`config.mk`:
```
export PLATFORM = asap7
export DESIGN_NAME = pc_unit
export DESIGN_NICKNAME = d
export VERILOG_FILES = /design/src/rtl/pc_unit.sv
export SDC_FILE = /design/constraint.sdc
export NUM_CORES = 1
export LEC_CHECK = 0
export ABC_CLOCK_PERIOD_IN_PS = 500
export BUFFER_PORTS_ARGS = -buffer_cell BUFx2_ASAP7_75t_R
export CAP_MARGIN = 20
export CORE_MARGIN = 0.5
export CORE_UTILIZATION = 59
export CORNER = BC
export DETAILED_ROUTE_END_ITERATION = 10
export GPL_TIMING_DRIVEN = 0
export PLACE_DENSITY = 0.82
export SLEW_MARGIN = 10
export SYNTH_ARGS = -nofsm -noshare
export SYNTH_HDL_FRONTEND = slang
export SYNTH_SLANG_ARGS = --single-unit
```
`constraint.sdc`:
```
# times in ps, capacitances in fF
create_clock -name clk -period 500 [get_ports clk]
set_input_delay 100 -clock clk [delete_from_list [all_inputs] [get_ports clk]]
set_output_delay 100 -clock clk [all_outputs]
set_load 3 [all_outputs]
```
`src/rtl/pc_unit.sv`:
```
// Registered program counter with next-PC selection and a circular return-address stack.
// Optional macro PC_ALIGN_CHECK_EN: a misaligned jr target traps to EXC_PC and pulses addr_err.
module pc_unit #(
  parameter int          ADDR_W    = 32,
  parameter logic [31:0] RESET_PC  = 32'h0000_3000,
  parameter logic [31:0] EXC_PC    = 32'h0000_4180,
  parameter int          RAS_DEPTH = 4
) (
  input  logic                         clk,
  input  logic                         rst_n,
  input  logic [31:0]                  instr,
  input  logic                         stall,
  input  logic                         exc_valid,
  input  logic                         branch_taken,
  input  logic                         jump,
  input  logic                         jal,
  input  logic                         jr,
  input  logic [ADDR_W-1:0]            jr_target,
  output logic [ADDR_W-1:0]            pc,
  output logic [ADDR_W-1:0]            pc_plus4,
  output logic [$clog2(RAS_DEPTH):0]   ras_count,
  output logic                         ras_miss,
  output logic                         addr_err
);
  localparam int PW = $clog2(RAS_DEPTH);
  localparam int CW = PW + 1;

  logic [ADDR_W-1:0] pc_q, pc_d;
  logic [PW-1:0]     ptr_q, ptr_d, ptr_m1;
  logic [CW-1:0]     cnt_q, cnt_d;
  logic              miss_q, miss_d;
  logic              aerr_q, aerr_d;
  logic              push;
  logic [ADDR_W-1:0] ras_mem_q [RAS_DEPTH];

  logic [31:0]       pp4_ext, br_tgt32, jmp_tgt32;
  logic [ADDR_W-1:0] br_tgt, jmp_tgt, jr_pc;
  logic              jr_bad;
  logic              unused_instr;

  assign pc_plus4  = pc_q + ADDR_W'(4);
  // Widen to 32 bits so the [31:28] splice is legal for every ADDR_W in 28..32.
  assign pp4_ext   = 32'(pc_plus4);
  assign br_tgt32  = pp4_ext + {{14{instr[15]}}, instr[15:0], 2'b00};
  assign jmp_tgt32 = {pp4_ext[31:28], instr[25:0], 2'b00};
  assign br_tgt    = br_tgt32[ADDR_W-1:0];
  assign jmp_tgt   = jmp_tgt32[ADDR_W-1:0];
  assign ptr_m1    = ptr_q - PW'(1);
  assign unused_instr = ^instr[31:26];

`ifdef PC_ALIGN_CHECK_EN
  assign jr_bad = |jr_target[1:0];
  assign jr_pc  = jr_target;
`else
  assign jr_bad = 1'b0;
  assign jr_pc  = {jr_target[ADDR_W-1:2], 2'b00};
`endif

  always_comb begin
    pc_d   = pc_q;
    ptr_d  = ptr_q;
    cnt_d  = cnt_q;
    miss_d = 1'b0;
    aerr_d = 1'b0;
    push   = 1'b0;
    if (exc_valid) begin
      pc_d = EXC_PC[ADDR_W-1:0];
    end else if (stall) begin
      pc_d = pc_q;
    end else if (branch_taken) begin
      pc_d = br_tgt;
    end else if (jr) begin
      if (jr_bad) begin
        pc_d   = EXC_PC[ADDR_W-1:0];
        aerr_d = 1'b1;
      end else begin
        pc_d = jr_pc;
        if (cnt_q != '0) begin
          ptr_d  = ptr_m1;
          cnt_d  = cnt_q - CW'(1);
          miss_d = (ras_mem_q[ptr_m1] != jr_target);
        end else begin
          miss_d = 1'b1;
        end
      end
    end else if (jump) begin
      pc_d = jmp_tgt;
      if (jal) begin
        // Full stack wraps and overwrites the oldest entry; count saturates.
        push  = 1'b1;
        ptr_d = ptr_q + PW'(1);
        if (cnt_q != CW'(RAS_DEPTH)) cnt_d = cnt_q + CW'(1);
      end
    end else begin
      pc_d = pc_plus4;
    end
  end

  always_ff @(posedge clk or negedge rst_n) begin
    if (!rst_n) begin
      pc_q   <= RESET_PC[ADDR_W-1:0];
      ptr_q  <= '0;
      cnt_q  <= '0;
      miss_q <= 1'b0;
      aerr_q <= 1'b0;
    end else begin
      pc_q   <= pc_d;
      ptr_q  <= ptr_d;
      cnt_q  <= cnt_d;
      miss_q <= miss_d;
      aerr_q <= aerr_d;
    end
  end

  // Entries are don't-care after reset; only ptr/count define validity.
  always_ff @(posedge clk) begin
    if (push) ras_mem_q[ptr_q] <= pc_plus4;
  end

  assign pc        = pc_q;
  assign ras_count = cnt_q;
  assign ras_miss  = miss_q;
  assign addr_err  = aerr_q;
endmodule

```
`asap7_excerpts/config.mk`:
```
# From asap7/config.mk (excerpt)
# A value set with ?= is a default, which the design's own settings replace.
export DONT_USE_CELLS          = *x1p*_ASAP7* *xp*_ASAP7*
export DONT_USE_CELLS          += SDF* ICG*
export IO_PLACER_H             ?= M4
export IO_PLACER_V             ?= M5
export PLACE_DENSITY ?= 0.60
export MIN_ROUTING_LAYER       ?= M2
export MIN_CLK_ROUTING_LAYER   ?= M4
export MAX_ROUTING_LAYER       ?= M7
```
`asap7_excerpts/tech.lef`:
```
# From asap7/lef/asap7_tech_1x_201209.lef (excerpt)
LAYER M2
  TYPE ROUTING ;
  DIRECTION HORIZONTAL ;
  WIDTH 0.018 ;
  PITCH 0.045 0.036 ;
END M2
LAYER M3
  TYPE ROUTING ;
  DIRECTION VERTICAL ;
  PITCH 0.036 ;
  WIDTH 0.018 ;
END M3
LAYER M4
  TYPE ROUTING ;
  DIRECTION HORIZONTAL ;
  PITCH 0.048 ;
  WIDTH 0.024 ;
END M4
LAYER M5
  TYPE ROUTING ;
  DIRECTION VERTICAL ;
  PITCH 0.048 ;
  WIDTH 0.024 ;
END M5
LAYER M6
  TYPE ROUTING ;
  DIRECTION HORIZONTAL ;
  PITCH 0.064 ;
  WIDTH 0.032 ;
END M6
LAYER M7
  TYPE ROUTING ;
  DIRECTION VERTICAL ;
  PITCH 0.064 ;
  WIDTH 0.032 ;
  TYPE ROUTING ;
  DIRECTION VERTICAL ;
END M7
# From asap7/lef/asap7sc7p5t_28_R_1x_220121a.lef (excerpt)
SITE asap7sc7p5t
  CLASS CORE ;
  SIZE 0.054 BY 0.270 ;
END asap7sc7p5t
```
`asap7_excerpts/setRC.tcl`:
```
# From asap7/setRC.tcl (excerpt)
# Resistance in kohm and capacitance in fF, per um of wire. Final timing uses extracted values instead.
set_layer_rc -layer M2 -resistance 4.62311E-02 -capacitance 1.84542E-01
set_layer_rc -layer M3 -resistance 3.63251E-02 -capacitance 1.53955E-01
set_layer_rc -layer M4 -resistance 2.03083E-02 -capacitance 1.89434E-01
set_layer_rc -layer M5 -resistance 1.93005E-02 -capacitance 1.71593E-01
set_layer_rc -layer M6 -resistance 1.18619E-02 -capacitance 1.76146E-01
set_layer_rc -layer M7 -resistance 1.25311E-02 -capacitance 1.47030E-01
set_wire_rc -signal -resistance 3.23151E-02 -capacitance 1.73323E-01
set_wire_rc -clock -resistance 5.13971E-02 -capacitance 1.44549E-01
```
`asap7_excerpts/cells.lib`:
```
/* Parts of the Liberty data used for synthesis and timing (excerpt, values as in the source).
   Cells: for some kinds of gate, the type with the most total area after synthesis of the first
   run. Some cells of the worst setup path after synthesis of the first run are included. Some of
   that path's arcs have their delay table, in full. Where several tables fit an arc's edges, the
   slowest sets its delay; tables that set no delay on this path are left out. All files have the
   units and conditions of the first. Other cells, attributes and tables are omitted. */
/* asap7/lib/NLDM/asap7sc7p5t_AO_RVT_FF_nldm_211120.lib.gz */
library (asap7sc7p5t_AO_RVT_FF_nldm_211120) {
  delay_model : table_lookup;
  capacitive_load_unit (1,ff);
  leakage_power_unit : "1pW";
  time_unit : "1ps";
  voltage_unit : "1V";
  input_threshold_pct_fall : 50;
  input_threshold_pct_rise : 50;
  nom_temperature : 0;
  nom_voltage : 0.77;
  output_threshold_pct_fall : 50;
  output_threshold_pct_rise : 50;
  slew_lower_threshold_pct_fall : 10;
  slew_lower_threshold_pct_rise : 10;
  slew_upper_threshold_pct_fall : 90;
  slew_upper_threshold_pct_rise : 90;
  operating_conditions (PVT_0P77V_0C) {
    process : 1;
    temperature : 0;
    voltage : 0.77;
  }
  cell (AO21x1_ASAP7_75t_R) {
    area : 0.08748;
    leakage_power () {
      value : 82.0151;
    }
    pin (Y) {
      direction : output;
      function : "(A1 * A2) + (B)";
    }
    pin (A1) {
      direction : input;
      capacitance : 0.620008;
      rise_capacitance : 0.620008;
      fall_capacitance : 0.611597;
    }
    pin (A2) {
      direction : input;
      capacitance : 0.634173;
      rise_capacitance : 0.634173;
      fall_capacitance : 0.634001;
    }
    pin (B) {
      direction : input;
      capacitance : 0.634463;
      rise_capacitance : 0.626818;
      fall_capacitance : 0.634463;
    }
  }
}
/* asap7/lib/NLDM/asap7sc7p5t_OA_RVT_FF_nldm_211120.lib.gz */
library (asap7sc7p5t_OA_RVT_FF_nldm_211120) {
  lu_table_template (delay_template_7x7_x1) {
    variable_1 : input_net_transition;
    variable_2 : total_output_net_capacitance;
  }
  cell (OA222x2_ASAP7_75t_R) {
    area : 0.17496;
    pin (Y) {
      direction : output;
      function : "(A1 * B1 * C1) + (A1 * B1 * C2) + (A1 * B2 * C1) + (A1 * B2 * C2) + (A2 * B1 * C1) + (A2 * B1 * C2) + (A2 * B2 * C1) + (A2 * B2 * C2)";
      timing () {
        related_pin : "C1";
        timing_sense : positive_unate;
        timing_type : combinational;
        when : "(A1 * A2 * B1 * B2 * !C2)";
        cell_fall (delay_template_7x7_x1) {
          index_1 ("5, 10, 20, 40, 80, 160, 320");
          index_2 ("1.44, 2.88, 5.76, 11.52, 23.04, 46.08, 92.16");
          values ( \
            "22.8819, 25.5811, 29.9416, 37.4213, 51.2269, 78.1432, 131.687", \
            "24.2867, 26.9883, 31.3614, 38.8534, 52.6534, 79.57, 133.115", \
            "27.273, 29.9816, 34.3501, 41.855, 55.6637, 82.5731, 136.12", \
            "33.4476, 36.1362, 40.5104, 48.0102, 61.7952, 88.6717, 142.229", \
            "42.5585, 45.4349, 49.9516, 57.6075, 71.4983, 98.4478, 151.99", \
            "55.1489, 58.3469, 63.0898, 70.7954, 84.9169, 111.873, 165.432", \
            "73.2294, 76.8359, 82.1719, 90.3681, 104.377, 131.205, 184.849" \
          );
        }
      }
    }
    pin (A1) {
      direction : input;
      capacitance : 0.652848;
      rise_capacitance : 0.652653;
      fall_capacitance : 0.652848;
    }
    pin (A2) {
      direction : input;
      capacitance : 0.609361;
      rise_capacitance : 0.601483;
      fall_capacitance : 0.609361;
    }
    pin (B1) {
      direction : input;
      capacitance : 0.608128;
      rise_capacitance : 0.608128;
      fall_capacitance : 0.601265;
    }
    pin (B2) {
      direction : input;
      capacitance : 0.56258;
      rise_capacitance : 0.561227;
      fall_capacitance : 0.56258;
    }
    pin (C1) {
      direction : input;
      capacitance : 0.611638;
      rise_capacitance : 0.611638;
      fall_capacitance : 0.604465;
    }
    pin (C2) {
      direction : input;
      capacitance : 0.578249;
      rise_capacitance : 0.577228;
      fall_capacitance : 0.578249;
    }
  }
}
/* asap7/lib/NLDM/asap7sc7p5t_SIMPLE_RVT_FF_nldm_211120.lib.gz */
library (asap7sc7p5t_SIMPLE_RVT_FF_nldm_250407) {
  lu_table_template (delay_template_7x7) {
    variable_1 : input_net_transition;
    variable_2 : total_output_net_capacitance;
  }
  cell (XNOR2x2_ASAP7_75t_R) {
    area : 0.16038;
    cell_leakage_power : 154.365;
    leakage_power () {
      value : 154.365;
    }
    pin (Y) {
      direction : output;
      function : "(A * B) + (!A * !B)";
    }
    pin (A) {
      direction : input;
      capacitance : 1.08224;
      rise_capacitance : 1.07583;
      fall_capacitance : 1.08224;
    }
    pin (B) {
      direction : input;
      capacitance : 1.01434;
      rise_capacitance : 1.01434;
      fall_capacitance : 0.918217;
    }
  }
  cell (XOR2x2_ASAP7_75t_R) {
    area : 0.16038;
    pin (Y) {
      direction : output;
      function : "(A * !B) + (!A * B)";
      timing () {
        related_pin : "A";
        timing_sense : non_unate;
        timing_type : combinational;
        cell_rise (delay_template_7x7) {
          index_1 ("5, 10, 20, 40, 80, 160, 320");
          index_2 ("1.44, 2.88, 5.76, 11.52, 23.04, 46.08, 92.16");
          values ( \
            "23.4709, 26.0977, 30.5693, 38.6187, 54.0005, 84.4399, 145.205", \
            "24.9618, 27.5928, 32.0635, 40.1134, 55.4939, 85.9426, 146.701", \
            "27.5547, 30.1879, 34.6614, 42.7134, 58.1006, 88.5449, 149.304", \
            "31.3886, 34.001, 38.463, 46.5056, 61.9142, 92.3565, 153.093", \
            "37.0121, 39.6316, 44.0942, 52.1406, 67.5065, 97.9539, 158.701", \
            "45.4209, 48.0438, 52.5235, 60.5976, 75.9754, 106.402, 167.142", \
            "58.165, 60.816, 65.3113, 73.4073, 88.825, 119.302, 180.009" \
          );
        }
      }
    }
    pin (A) {
      direction : input;
      capacitance : 0.995826;
      rise_capacitance : 0.918719;
      fall_capacitance : 0.995826;
    }
    pin (B) {
      direction : input;
      capacitance : 1.08174;
      rise_capacitance : 1.08174;
      fall_capacitance : 1.0752;
    }
  }
}
/* asap7/lib/NLDM/asap7sc7p5t_SEQ_RVT_FF_nldm_220123.lib */
library (asap7sc7p5t_SEQ_RVT_FF_nldm_220123) {
  lu_table_template (delay_template_7x7) {
    variable_1 : input_net_transition;
    variable_2 : total_output_net_capacitance;
  }
  cell (DFFASRHQNx1_ASAP7_75t_R) {
    area : 0.37908;
    pin (QN) {
      direction : output;
      function : "IQN";
      timing () {
        related_pin : "CLK";
        timing_sense : non_unate;
        timing_type : rising_edge;
        cell_fall (delay_template_7x7) {
          index_1 ("5, 10, 20, 40, 80, 160, 320");
          index_2 ("0.72, 1.44, 2.88, 5.76, 11.52, 23.04, 46.08");
          values ( \
            "36.5224, 40.4407, 46.7566, 56.3899, 71.9257, 99.6584, 153.253", \
            "38.0546, 41.9779, 48.2945, 57.9249, 73.4601, 101.169, 154.744", \
            "40.8568, 44.7739, 51.0991, 60.73, 76.2625, 103.966, 157.508", \
            "45.0069, 48.9207, 55.2367, 64.8754, 80.4174, 108.155, 161.747", \
            "50.5199, 54.4289, 60.7485, 70.3828, 85.9414, 113.695, 167.257", \
            "57.7569, 61.6462, 67.9493, 77.5765, 93.1119, 120.851, 174.49", \
            "66.8251, 70.6945, 76.9778, 86.5942, 102.135, 129.85, 183.41" \
          );
        }
      }
    }
    pin (CLK) {
      direction : input;
      capacitance : 0.503152;
      rise_capacitance : 0.503152;
      fall_capacitance : 0.502958;
    }
    pin (D) {
      direction : input;
      capacitance : 0.623429;
      rise_capacitance : 0.623429;
      fall_capacitance : 0.620511;
    }
    pin (RESETN) {
      direction : input;
      capacitance : 0.802909;
      rise_capacitance : 0.802909;
      fall_capacitance : 0.800303;
    }
    pin (SETN) {
      direction : input;
      capacitance : 1.16446;
      rise_capacitance : 1.16211;
      fall_capacitance : 1.16446;
    }
    ff (IQN,IQNN) {
      clear : "!SETN";
      clocked_on : "CLK";
      next_state : "!D";
      preset : "!RESETN";
    }
  }
  cell (DFFHQNx1_ASAP7_75t_R) {
    area : 0.2916;
    leakage_power () {
      value : 150.698;
    }
    pin (QN) {
      direction : output;
      function : "IQN";
    }
    pin (CLK) {
      direction : input;
      capacitance : 0.52201;
      rise_capacitance : 0.517449;
      fall_capacitance : 0.52201;
    }
    pin (D) {
      direction : input;
      capacitance : 0.62135;
      rise_capacitance : 0.62135;
      fall_capacitance : 0.619256;
    }
    ff (IQN,IQNN) {
      clocked_on : "CLK";
      next_state : "!D";
    }
  }
}
```
# --- The excerpt's cells in the synthesized netlist of the first run ---
synth_cell_usage:
  columns: ["lib_cell", "count", "area_um2"]
  rows:
  - ["DFFHQNx1", 120, 34.992]
  - ["AO21x1", 233, 20.383]
  - ["DFFASRHQNx1", 36, 13.647]
  - ["XNOR2x2", 66, 10.585]
  - ["XOR2x2", 26, 4.170]
  - ["OA222x2", 2, 0.350]
  - ["other types (44)", 955, 87.728]
  - ["total", 1438, 171.854]

# --- Cell delays on the worst setup path before layout of the first run ---
# OpenSTA, ideal clock, no wires.
synth_launch:
  path_type: "reg2reg"
  launch_clock_arrival_ps: 0.0
synth_path_arcs:
  columns: ["lib_cell", "pins", "edge_in_out", "input_slew_ps", "fanout", "output_load_fF", "cell_delay_ps", "out_arrival_ps"]
  rows:
  - ["DFFASRHQNx1", "CLK -> QN", "rise -> fall", 0.0, 7, 7.82, 60.4, 60.4]
  - ["BUFx2", "A -> Y", "fall -> fall", 49.9, 10, 7.65, 33.2, 93.6]
  - ["XOR2x2", "A -> Y", "fall -> rise", 22.9, 7, 8.20, 38.6, 132.2]
  - ["FAx1", "B -> CON", "rise -> fall", 28.6, 3, 3.33, 29.9, 162.1]
  - ["FAx1", "CI -> CON", "fall -> rise", 42.3, 3, 2.27, 33.0, 195.2]
  - ["INVx1", "A -> Y", "rise -> fall", 47.0, 1, 1.06, 11.6, 206.7]
  - ["AOI211x1", "C -> Y", "fall -> rise", 14.8, 2, 1.18, 13.1, 219.8]
  - ["OR5x1", "E -> Y", "rise -> rise", 18.9, 1, 0.91, 19.5, 239.3]
  - ["AOI211x1", "A1 -> Y", "rise -> fall", 9.4, 2, 2.04, 17.5, 256.8]
  - ["OR4x1", "B -> Y", "fall -> fall", 28.0, 2, 1.71, 32.2, 289.0]
  - ["AO21x1", "A2 -> Y", "fall -> fall", 15.3, 3, 2.38, 20.9, 309.9]
  - ["OA21x2", "A2 -> Y", "fall -> fall", 15.0, 2, 1.52, 19.9, 329.8]
  - ["OA222x2", "C1 -> Y", "fall -> fall", 8.4, 1, 1.08, 23.1, 353.0]
  - ["XOR2x2", "B -> Y", "fall -> rise", 9.0, 1, 0.56, 23.5, 376.4]
  - ["AO222x2", "B2 -> Y", "rise -> rise", 6.5, 1, 0.62, 17.6, 394.0]
synth_capture:
  t_arrival_ps: 394.0
  t_required_ps: 485.2
  path_slack_ps: 91.2

==> impl_metrics.yaml, run 1 <==
setup_path:
  cp-end-kind: "primary output"
  startpoint_type: "register"
  reg2reg_depth: 14
  crit_arrival_ps: 358
  required_ps: 400
  criticalPathCategory: "reg2out"
  crit_fanout: 9
routing:
  firstDrtPassIters: 4
  drc: 0
  drt-total-wl_mm: 4.76
  wl_per_cell_microns: 2.70
  vias: 14700
  vias_per_cell: 8.33
  ant_nets: 0
  drtIter0Drc: 409
power_and_ir_drop:
  max-vdd-ir-drop_mv: 4.92
  p_switching_mw: 0.891
  p_leak_nw: 125
  combPwrFrac_pct: 50.3
  power_density_nw_per_um2: 12300
  clockPowerShare_pct: 18.8
  design_power_total_mw: 2.37
  seq_power_share_pct: 30.9
  internal_power_mw: 1.48
  swShare_pct: 37.5
min_path:
  min_path_type: "reg2reg"
  holdPathStages: 2
timing:
  period_needed_ps: 458
  finalSetupTns_ps: 0
  final_max_slew_viol_count: 0
  fin_crit_sh_pct: 91.7
  rsz0062_at_grt: "no"
  max_slew.worst_pin.slew_ps: 134
  skew_ps: 8.72
  max_freq_mhz: 2180
  fin_ws_ps: 41.6
  finalSetupViolCount: 0
  hold_viol: 0
  timing.hold.ws_ps: 45.0
  slew_headroom_pct: 58.2
cells_and_area:
  areaGrowthSynthToFinish_pct: 12.2
  nets: 1695
  multi_input_area_sq_um: 108
  num_antenna_cells: 0
  final_area_sq_um: 193
  fin_cells: 1760
  seq_area_sq_um: 48.6
  nFillCells: 1530
  mostFrequentLayoutCells: "AO21x1 (233), BUFx2 (219), INVx1 (135)"
  layout_commonest_cell: "AO21x1"
  drive_gt1_share_pct: 39.4
  final_core_util_pct: 66.6
clock_network:
  worstSkewPairLatency_ps: 67
  cts_setup_buffers: 0
  htree_levels: 4
  cts_tree: "done"
  clkTransAtPathRegs_ps: 14
  ctsResizeCount: 0
  cts_hold_buf: 0
  cts_buffers: 17
  cts_buffer_depth: 2
  cts_root_buffer: "BUFx4"
  cts_sinks: 156
global_route:
  grt_max_degree: 37
  grt_pass1_wl_mm: 7.02
  grt_pass1_vias: 12700
  groute.usage.overall_pct: 17.6
  grt.overflow.total: 0
place:
  port_buffers: 125
  placed_area_sq_um: 186
  dp_hpwl_mm: 3.63
  place_congestion: 0.639
  dpl_worst_slack_ps: 58.6
  dp_cells: 1728
floorplanning:
  pin_count: 141
  rows: 63
  fp.coreArea_sq_um: 289
  die_w_microns: 18.1
  die_y_microns: 18.1
  dieArea_sq_um: 326
  start_util_pct: 59.4
synthesis:
  syn-instance-count: 1438
  ys_seq_elements: 156
  async_flop_share_pct: 23.1
  yosys_warnings: 1
  avgSynthCellArea_sq_um: 0.120
  ys_seq_area_share_pct: 28.3
  synth_cell_types: 50
  syn_area_sq_um: 172
  yosys_most_used_dff: "DFFHQNx1"
job:
  max_cap_viol_count: 0
run_status:
  status: "finished, final reports clean"
==> Yosys cell counts (7+ instances only) <==
| cell type | instances | area share, % |
|---|---|---|
| OAI21x1 | 21 | 1.4 |
| XNOR2x2 | 66 | 6.2 |
| DFFASRHQNx1 | 36 | 7.9 |
| INVx1 | 135 | 3.4 |
| AO21x1 | 233 | 12 |
| OR4x1 | 31 | 1.8 |
| OA31x2 | 7 | 0.89 |
| OR5x1 | 10 | 0.68 |
| BUFx3 | 11 | 0.56 |
| NOR2x1 | 112 | 5.7 |
| OR2x2 | 43 | 2.2 |
| AND2x2 | 103 | 5.2 |
| NAND2x1 | 80 | 4.1 |
| XOR2x2 | 26 | 2.4 |
| OA211x2 | 64 | 4.3 |
| OAI22x1 | 8 | 0.68 |
| AO32x1 | 12 | 0.81 |
| MAJx2 | 8 | 0.61 |
| AOI21x1 | 13 | 0.88 |
| OA21x2 | 40 | 2.4 |
| DFFHQNx1 | 120 | 20 |
| NOR3x1 | 12 | 1.1 |
| AND3x1 | 27 | 1.4 |
| AOI211x1 | 7 | 0.71 |
| AO22x1 | 9 | 0.69 |
| OR3x1 | 49 | 2.5 |
| BUFx2 | 94 | 4.0 |
==> critical path, stage by stage, from the launching register on <==
cell	delay, ps
DFFASRHQNx1	63
OR4x1	50
OR4x1	34
BUFx6f	17
OR3x1	29
OR3x1	27
NOR2x1	10
XNOR2x2	33
BUFx2	22
==> cell families (layout without fill, tap and decap cells) <==
logic type / count (synthesis) / in the layout / synth area share [%]
flip-flops: 156 / 156 / 28.3
adder cells (fa/ha/maj): 10 / 10 / 0.848
AND/OR/NAND/NOR: 485 / 485 / 26.1
XOR/XNOR: 95 / 95 / 8.89
AO/OA/AOI/OAI: 440 / 440 / 27.1
other: 2 / 41 / 0.0509
buffers and inverters: 250 / 407 / 8.67
==> power by group through the flow <==
| stage | Clock [mW] | Combinational [mW] | Sequential (mW) |
|---|---|---|---|
| 2_1_floorplan | 0 | 0.997 | 0.740 |
| 3_3_place_gp | 0 | 1.16 | 0.747 |
| 3_5_place_dp | 0 | 1.17 | 0.749 |
| 4_1_cts | 0.442 | 1.18 | 0.735 |
| 5_1_grt | 0.457 | 1.23 | 0.740 |
| 6_report | 0.446 | 1.19 | 0.735 |
==> per-layer routing <==
layer	share of wire, %	routed length [microns]	vias to the layer above	GRT usage [%]
M2	33	1570	7819	42.3
M4	18	858	147	6.41
M6	0	0	0	0
M1	-	-	5217	-
M3	46	2210	1484	34.7
M7	0	0	-	0
M5	2.4	116	2	2.74
==> worst paths after layout <==
path	startpoint	endpoint	slack, ps
max	pc[2]$_DFFE_PN0P_	pc_plus4[31]	42
min	ras_mem_q[0][2]$_DFFE_PP_	ras_mem_q[0][2]$_DFFE_PP_	45
max reg2reg	pc[2]$_DFFE_PN0P_	pc[25]$_DFFE_PN0P_	48
min reg2reg	ras_mem_q[0][2]$_DFFE_PP_	ras_mem_q[0][2]$_DFFE_PP_	45
max in group asynchronous	rst_n	pc[13]$_DFFE_PN1P_	389
min in group asynchronous	rst_n	ras_miss$_DFF_PN0_	57
==> sequential cells by signal, indices dropped and copies added (netlist names) <==
| signal | cells |
|---|---|
| ptr_q | 2 |
| ras_mem_q | 120 |
| pc | 30 |
| ras_count | 3 |
| ras_miss | 1 |
==> cell type report <==
cell class | count | area share, %
Multi-Input combinational cell | 1030 | 56.1
Clock inverter | 14 | 1.52
Timing Repair Buffer | 125 | 4.73
Tie cell | 41 | 0.930
Sequential cell | 156 | 25.2
Tap cell | 126 | 1.91
Buffer | 113 | 4.60
Inverter | 137 | 3.13
Clock buffer | 18 | 1.81
(Power assumes the default switching activity.)
==> run 2: changes to the inputs <==
Settings changed: CORE_UTILIZATION 59 to 55, PLACE_DENSITY 0.82 to 0.77.
==> run 2 against run 1 <==
Net effect:
- combinational power about the same
- total power up 1.4%
- flip-flop and latch count unchanged
- worst hold slack better by 0.10 ps
- first-iteration DRC count is 8.3% lower
- clock skew down 3.8 ps
- global-route usage fell by 0.83 points
- final cell count up 0.23%
- utilization fell by 4.1 points
- die area increased by 6.9%
- critical endpoint unchanged
==> impl_metrics.yaml, run 2 (synthesis gave the netlist of run 1 again) <==
place:
  port_buffers: 125
  place_congestion: 0.652
  dp_hpwl_mm: 3.69
  dpl_worst_slack_ps: 59.0
clock_network:
  cts_sinks: 156
  cts_buffer_depth: 2
  cts_root_buffer: "BUFx4"
  clkTransAtPathRegs_ps: 14
  cts_buffers: 17
  ctsResizeCount: 0
  cts_tree: "done"
  cts_hold_buf: 0
  cts_setup_buffers: 0
  htree_levels: 4
  worstSkewPairLatency_ps: 65
routing:
  m2_length_mm: 1.69
  vias_per_cell: 8.29
  drt-total-wl_mm: 4.84
  wl_m3_mm: 2.24
  drtIter0Drc: 375
  wl_per_cell_microns: 2.74
  ant_nets: 0
  drc: 0
  vias: 14600
  firstDrtPassIters: 4
  wl_m4_microns: 801
timing:
  finalSetupViolCount: 0
  final_max_slew_viol_count: 0
  finalSetupTns_ps: 0
  skew_ps: 4.95
  max_slew.worst_pin.slew_ps: 150
  slew_headroom_pct: 53.3
  fin_crit_sh_pct: 92.5
  fin_ws_ps: 37.4
  rsz0062_at_grt: "no"
  period_needed_ps: 463
  max_freq_mhz: 2160
  hold_viol: 0
cells_and_area:
  drive_gt1_share_pct: 39.4
  largest_reg_flops: 120
  nets: 1695
  num_antenna_cells: 0
  layout_commonest_cell: "AO21x1"
  regMostFlops: "ras_mem_q"
  mostFrequentLayoutCells: "AO21x1 (233), BUFx2 (219), INVx1 (135)"
  areaGrowthSynthToFinish_pct: 12.4
min_path:
  hold_end: "ras_mem_q[0][2]$_DFFE_PP_"
  worstHoldStart: "ras_mem_q[0][2]$_DFFE_PP_"
  holdPathStages: 2
  min_path_type: "reg2reg"
setup_path:
  reg2reg_depth: 14
  worstReg2RegStart: "pc[2]$_DFFE_PN0P_"
  cp_cell_sequence: "OR4x1 > OR4x1 > BUFx6f > OR3x1 > OR3x1 > NOR2x1 > XNOR2x2 > BUFx2"
  startpoint_type: "register"
  cpPeakStageDelay_ps: 64
  r2r_slack_ps: 46
  required_ps: 400
  crit_fanout: 9
  reg2reg_to: "pc[25]$_DFFE_PN0P_"
  criticalPathCategory: "reg2out"
  crit_arrival_ps: 363
  critPathSlowestCell: "DFFASRHQNx1"
  cp-end-kind: "primary output"
floorplanning:
  rows: 65
  fp.coreArea_sq_um: 309
  start_util_pct: 55.6
  dieArea_sq_um: 349
  pin_count: 141
  die_y_microns: 18.7
  die_w_microns: 18.7
global_route:
  grt.overflow.total: 0
  grt_pass1_vias: 12500
  grt_max_degree: 37
  grt_pass1_wl_mm: 7.08
  groute.usage.overall_pct: 16.8
power_and_ir_drop:
  power_density_nw_per_um2: 12500
  max-vdd-ir-drop_mv: 4.66
  p_leak_nw: 125
run_status:
  status: "finished, final reports clean"
job:
  max_cap_viol_count: 0
run 2: critical path, delay by kind of cell, from the launching register on:
family / cells / cell delay [ps]
xor gates and xnor gates: 1 / 34
buffers and inverters: 2 / 39
DFF: 1 / 64
and+or+nand+nor: 5 / 151
run 2: stage by stage:
stage          power (mW)  hold WS, ps  instances  util (%)  cell area, sq um
2_1_floorplan        1.74         43.0       1477         -               174
3_3_place_gp         1.91         44.2       1732      60.4               186
3_5_place_dp         1.92         44.1       1732      60.4               186
4_1_cts              2.39         44.7       1764      62.5               193
5_1_grt              2.46         46.2       1764      62.5               193
6_report             2.41         45.1       1764      62.5               193
run 2: layer usage:
metal	global-route usage (%)	up-vias	part of all wire, %
M4	5.14	148	17
M1	-	5216	-
M5	2.50	2	2.1
M6	0	0	0
M3	32.9	1388	46
M7	0	-	0
M2	41.4	7872	35
run 2: worst max path at each step:
stage | start | to | slack (ps) | cells past startpoint
2_1_floorplan | pc[2]$_DFFE_PN0P_ | pc[25]$_DFFE_PN0P_ | 91 | 14
3_3_place_gp | pc[2]$_DFFE_PN0P_ | pc[25]$_DFFE_PN0P_ | 60 | 14
3_5_place_dp | pc[2]$_DFFE_PN0P_ | pc[25]$_DFFE_PN0P_ | 59 | 14
4_1_cts | pc[2]$_DFFE_PN0P_ | pc_plus4[31] | 44 | 8
5_1_grt | pc[2]$_DFFE_PN0P_ | pc_plus4[31] | 31 | 8
6_report | pc[2]$_DFFE_PN0P_ | pc_plus4[31] | 37 | 8
run 2: layout make-up:
type                    instances  area, sq um
fillers                      1736          116
repair buffers                125         9.11
multi-input cells            1030          108
plain buffers                 113         8.86
clock buffers                  19         4.04
inverters                     137         6.04
flip-flops and latches        156         48.6
well taps                     130         3.79
clock inverters                13         2.61
tie cells                      41         1.79
run 2: report_power, final:
part,internal (mW),switching (mW),total [mW]
clock network,0.251,0.230,0.481
registers,0.647,0.0866,0.734
logic,0.617,0.576,1.19
==> run 3: changes to the inputs <==
Settings changed: CORE_ASPECT_RATIO from default to 0.75.
==> run 3 against run 2 <==
Net effect:
- total power grew 3.4%
- largest power group unchanged
- sequential power is essentially flat
- clock-buffer cell count grew 3
- first-iteration DRC count grew 8.0%
==> impl_metrics.yaml, run 3 (synthesis gave the netlist of run 1 again) <==
clock_network:
  clkTransAtPathRegs_ps: 16
  cts_buffers: 17
  ctsResizeCount: 0
  cts_sinks: 156
  cts_buffer_depth: 2
  cts_setup_buffers: 0
  cts_tree: "done"
  cts_hold_buf: 0
  cts_root_buffer: "BUFx4"
  worstSkewPairLatency_ps: 66
  htree_levels: 4
cells_and_area:
  layout_commonest_cell: "AO21x1"
  nFillCells: 1682
  largest_reg_flops: 120
  final_area_sq_um: 194
  mostFrequentLayoutCells: "AO21x1 (233), BUFx2 (219), INVx1 (135)"
  regMostFlops: "ras_mem_q"
  final_core_util_pct: 62.9
  areaGrowthSynthToFinish_pct: 12.7
  fin_cells: 1746
  drive_gt1_share_pct: 39.4
  num_antenna_cells: 0
  nets: 1695
routing:
  drt-total-wl_mm: 5.02
  ant_nets: 0
  firstDrtPassIters: 5
  vias: 14800
  drc: 0
  wl_per_cell_microns: 2.88
  drtIter0Drc: 405
  vias_per_cell: 8.50
min_path:
  min_path_type: "reg2reg"
  holdPathStages: 2
  worstHoldStart: "ras_mem_q[0][2]$_DFFE_PP_"
  hold_end: "ras_mem_q[0][2]$_DFFE_PP_"
floorplanning:
  fp.coreArea_sq_um: 308
  rows: 56
  pin_count: 141
  dieArea_sq_um: 349
  die_w_microns: 21.4
  die_y_microns: 16.3
  start_util_pct: 55.8
setup_path:
  worstReg2RegStart: "pc[2]$_DFFE_PN0P_"
  crit_fanout: 9
  crit_arrival_ps: 365
  path_buf_inv: 2
  reg2reg_depth: 14
  cp_cell_sequence: "OR4x1 > OR4x1 > BUFx6f > OR3x1 > OR3x1 > NOR2x1 > XNOR2x2 > BUFx2"
  cp-end-kind: "primary output"
  required_ps: 400
  critPathTopFamily: "simple AND/OR/NAND/NOR gates"
  reg2reg_to: "pc[25]$_DFFE_PN0P_"
  r2r_slack_ps: 38
  cpPeakStageDelay_ps: 63
  critPathSlowestCell: "DFFASRHQNx1"
  startpoint_type: "register"
  criticalPathCategory: "reg2out"
timing:
  slew_headroom_pct: 53.1
  period_needed_ps: 465
  max_freq_mhz: 2150
  finalSetupTns_ps: 0
  timing.hold.ws_ps: 45.1
  fin_crit_sh_pct: 92.9
  final_max_slew_viol_count: 0
  finalSetupViolCount: 0
  skew_ps: 4.82
  fin_ws_ps: 35.3
  rsz0062_at_grt: "no"
  max_slew.worst_pin.slew_ps: 150
  hold_viol: 0
power_and_ir_drop:
  p_leak_nw: 126
  power_density_nw_per_um2: 12900
  design_power_total_mw: 2.49
  max-vdd-ir-drop_mv: 5.47
place:
  port_buffers: 125
  dp_hpwl_mm: 3.83
  dp_cells: 1714
  dpl_worst_slack_ps: 53.7
  placed_area_sq_um: 186
  place_congestion: 0.683
global_route:
  grt_pass1_vias: 12500
  grt.overflow.total: 0
  grt_pass1_wl_mm: 7.26
  groute.usage.overall_pct: 17.2
  grt_max_degree: 37
run_status:
  status: "finished, final reports clean"
job:
  max_cap_viol_count: 0
==> run 3: cell type report <==
cell class,count,area [sq um],share of cell area (%)
Buffer,113,8.86,4.58
Tap cell,112,3.27,1.69
Sequential cell,156,48.6,25.1
Clock buffer,22,5.23,2.70
Inverter,137,6.04,3.12
Multi-Input combinational cell,1030,108,55.9
Clock inverter,10,2.43,1.26
Timing Repair Buffer,125,9.11,4.71
Tie cell,41,1.79,0.926
==> run 3: layer usage <==
metal / track usage, % / vias up / wire, microns
M3: 30.6 / 1469 / 2160
M4: 6.36 / 145 / 890
M7: 0 / - / 2
M2: 45.4 / 8012 / 1880
M6: 0 / 2 / 2
M5: 2.21 / 4 / 91
M1: - / 5216 / -
==> run 3: worst max-delay path by stage <==
stage	startpoint	to	slack [ps]	depth (start not counted)
finish	pc[2]$_DFFE_PN0P_	pc_plus4[31]	35	8
global route	pc[2]$_DFFE_PN0P_	pc_plus4[31]	28	8
CTS	pc[2]$_DFFE_PN0P_	pc_plus4[31]	41	8
detailed placement	pc[2]$_DFFE_PN0P_	pc[25]$_DFFE_PN0P_	54	14
global placement	pc[2]$_DFFE_PN0P_	pc[25]$_DFFE_PN0P_	57	14
floorplan	pc[2]$_DFFE_PN0P_	pc[25]$_DFFE_PN0P_	91	14
==> run 3: worst reg2reg max path, stage delays in order, from the launching register on <==
cell         delay (ps)
DFFASRHQNx1          63
BUFx2                36
XOR2x2               41
FAx1                 38
FAx1                 43
INVx1                13
AOI211x1             16
OR5x1                22
AOI211x1             19
OR4x1                37
AO21x1               26
OA21x2               25
OA222x2              25
XOR2x2               24
AO222x2              19
==> run 3: power breakdown <==
| part | leakage [nW] | switching (mW) | total, mW | internal (mW) |
|---|---|---|---|---|
| clock | 6.14 | 0.229 | 0.549 | 0.320 |
| combinational | 98.6 | 0.588 | 1.20 | 0.617 |
| sequential | 21.5 | 0.0875 | 0.735 | 0.648 |
| total | 126 | 0.905 | 2.49 | 1.58 |
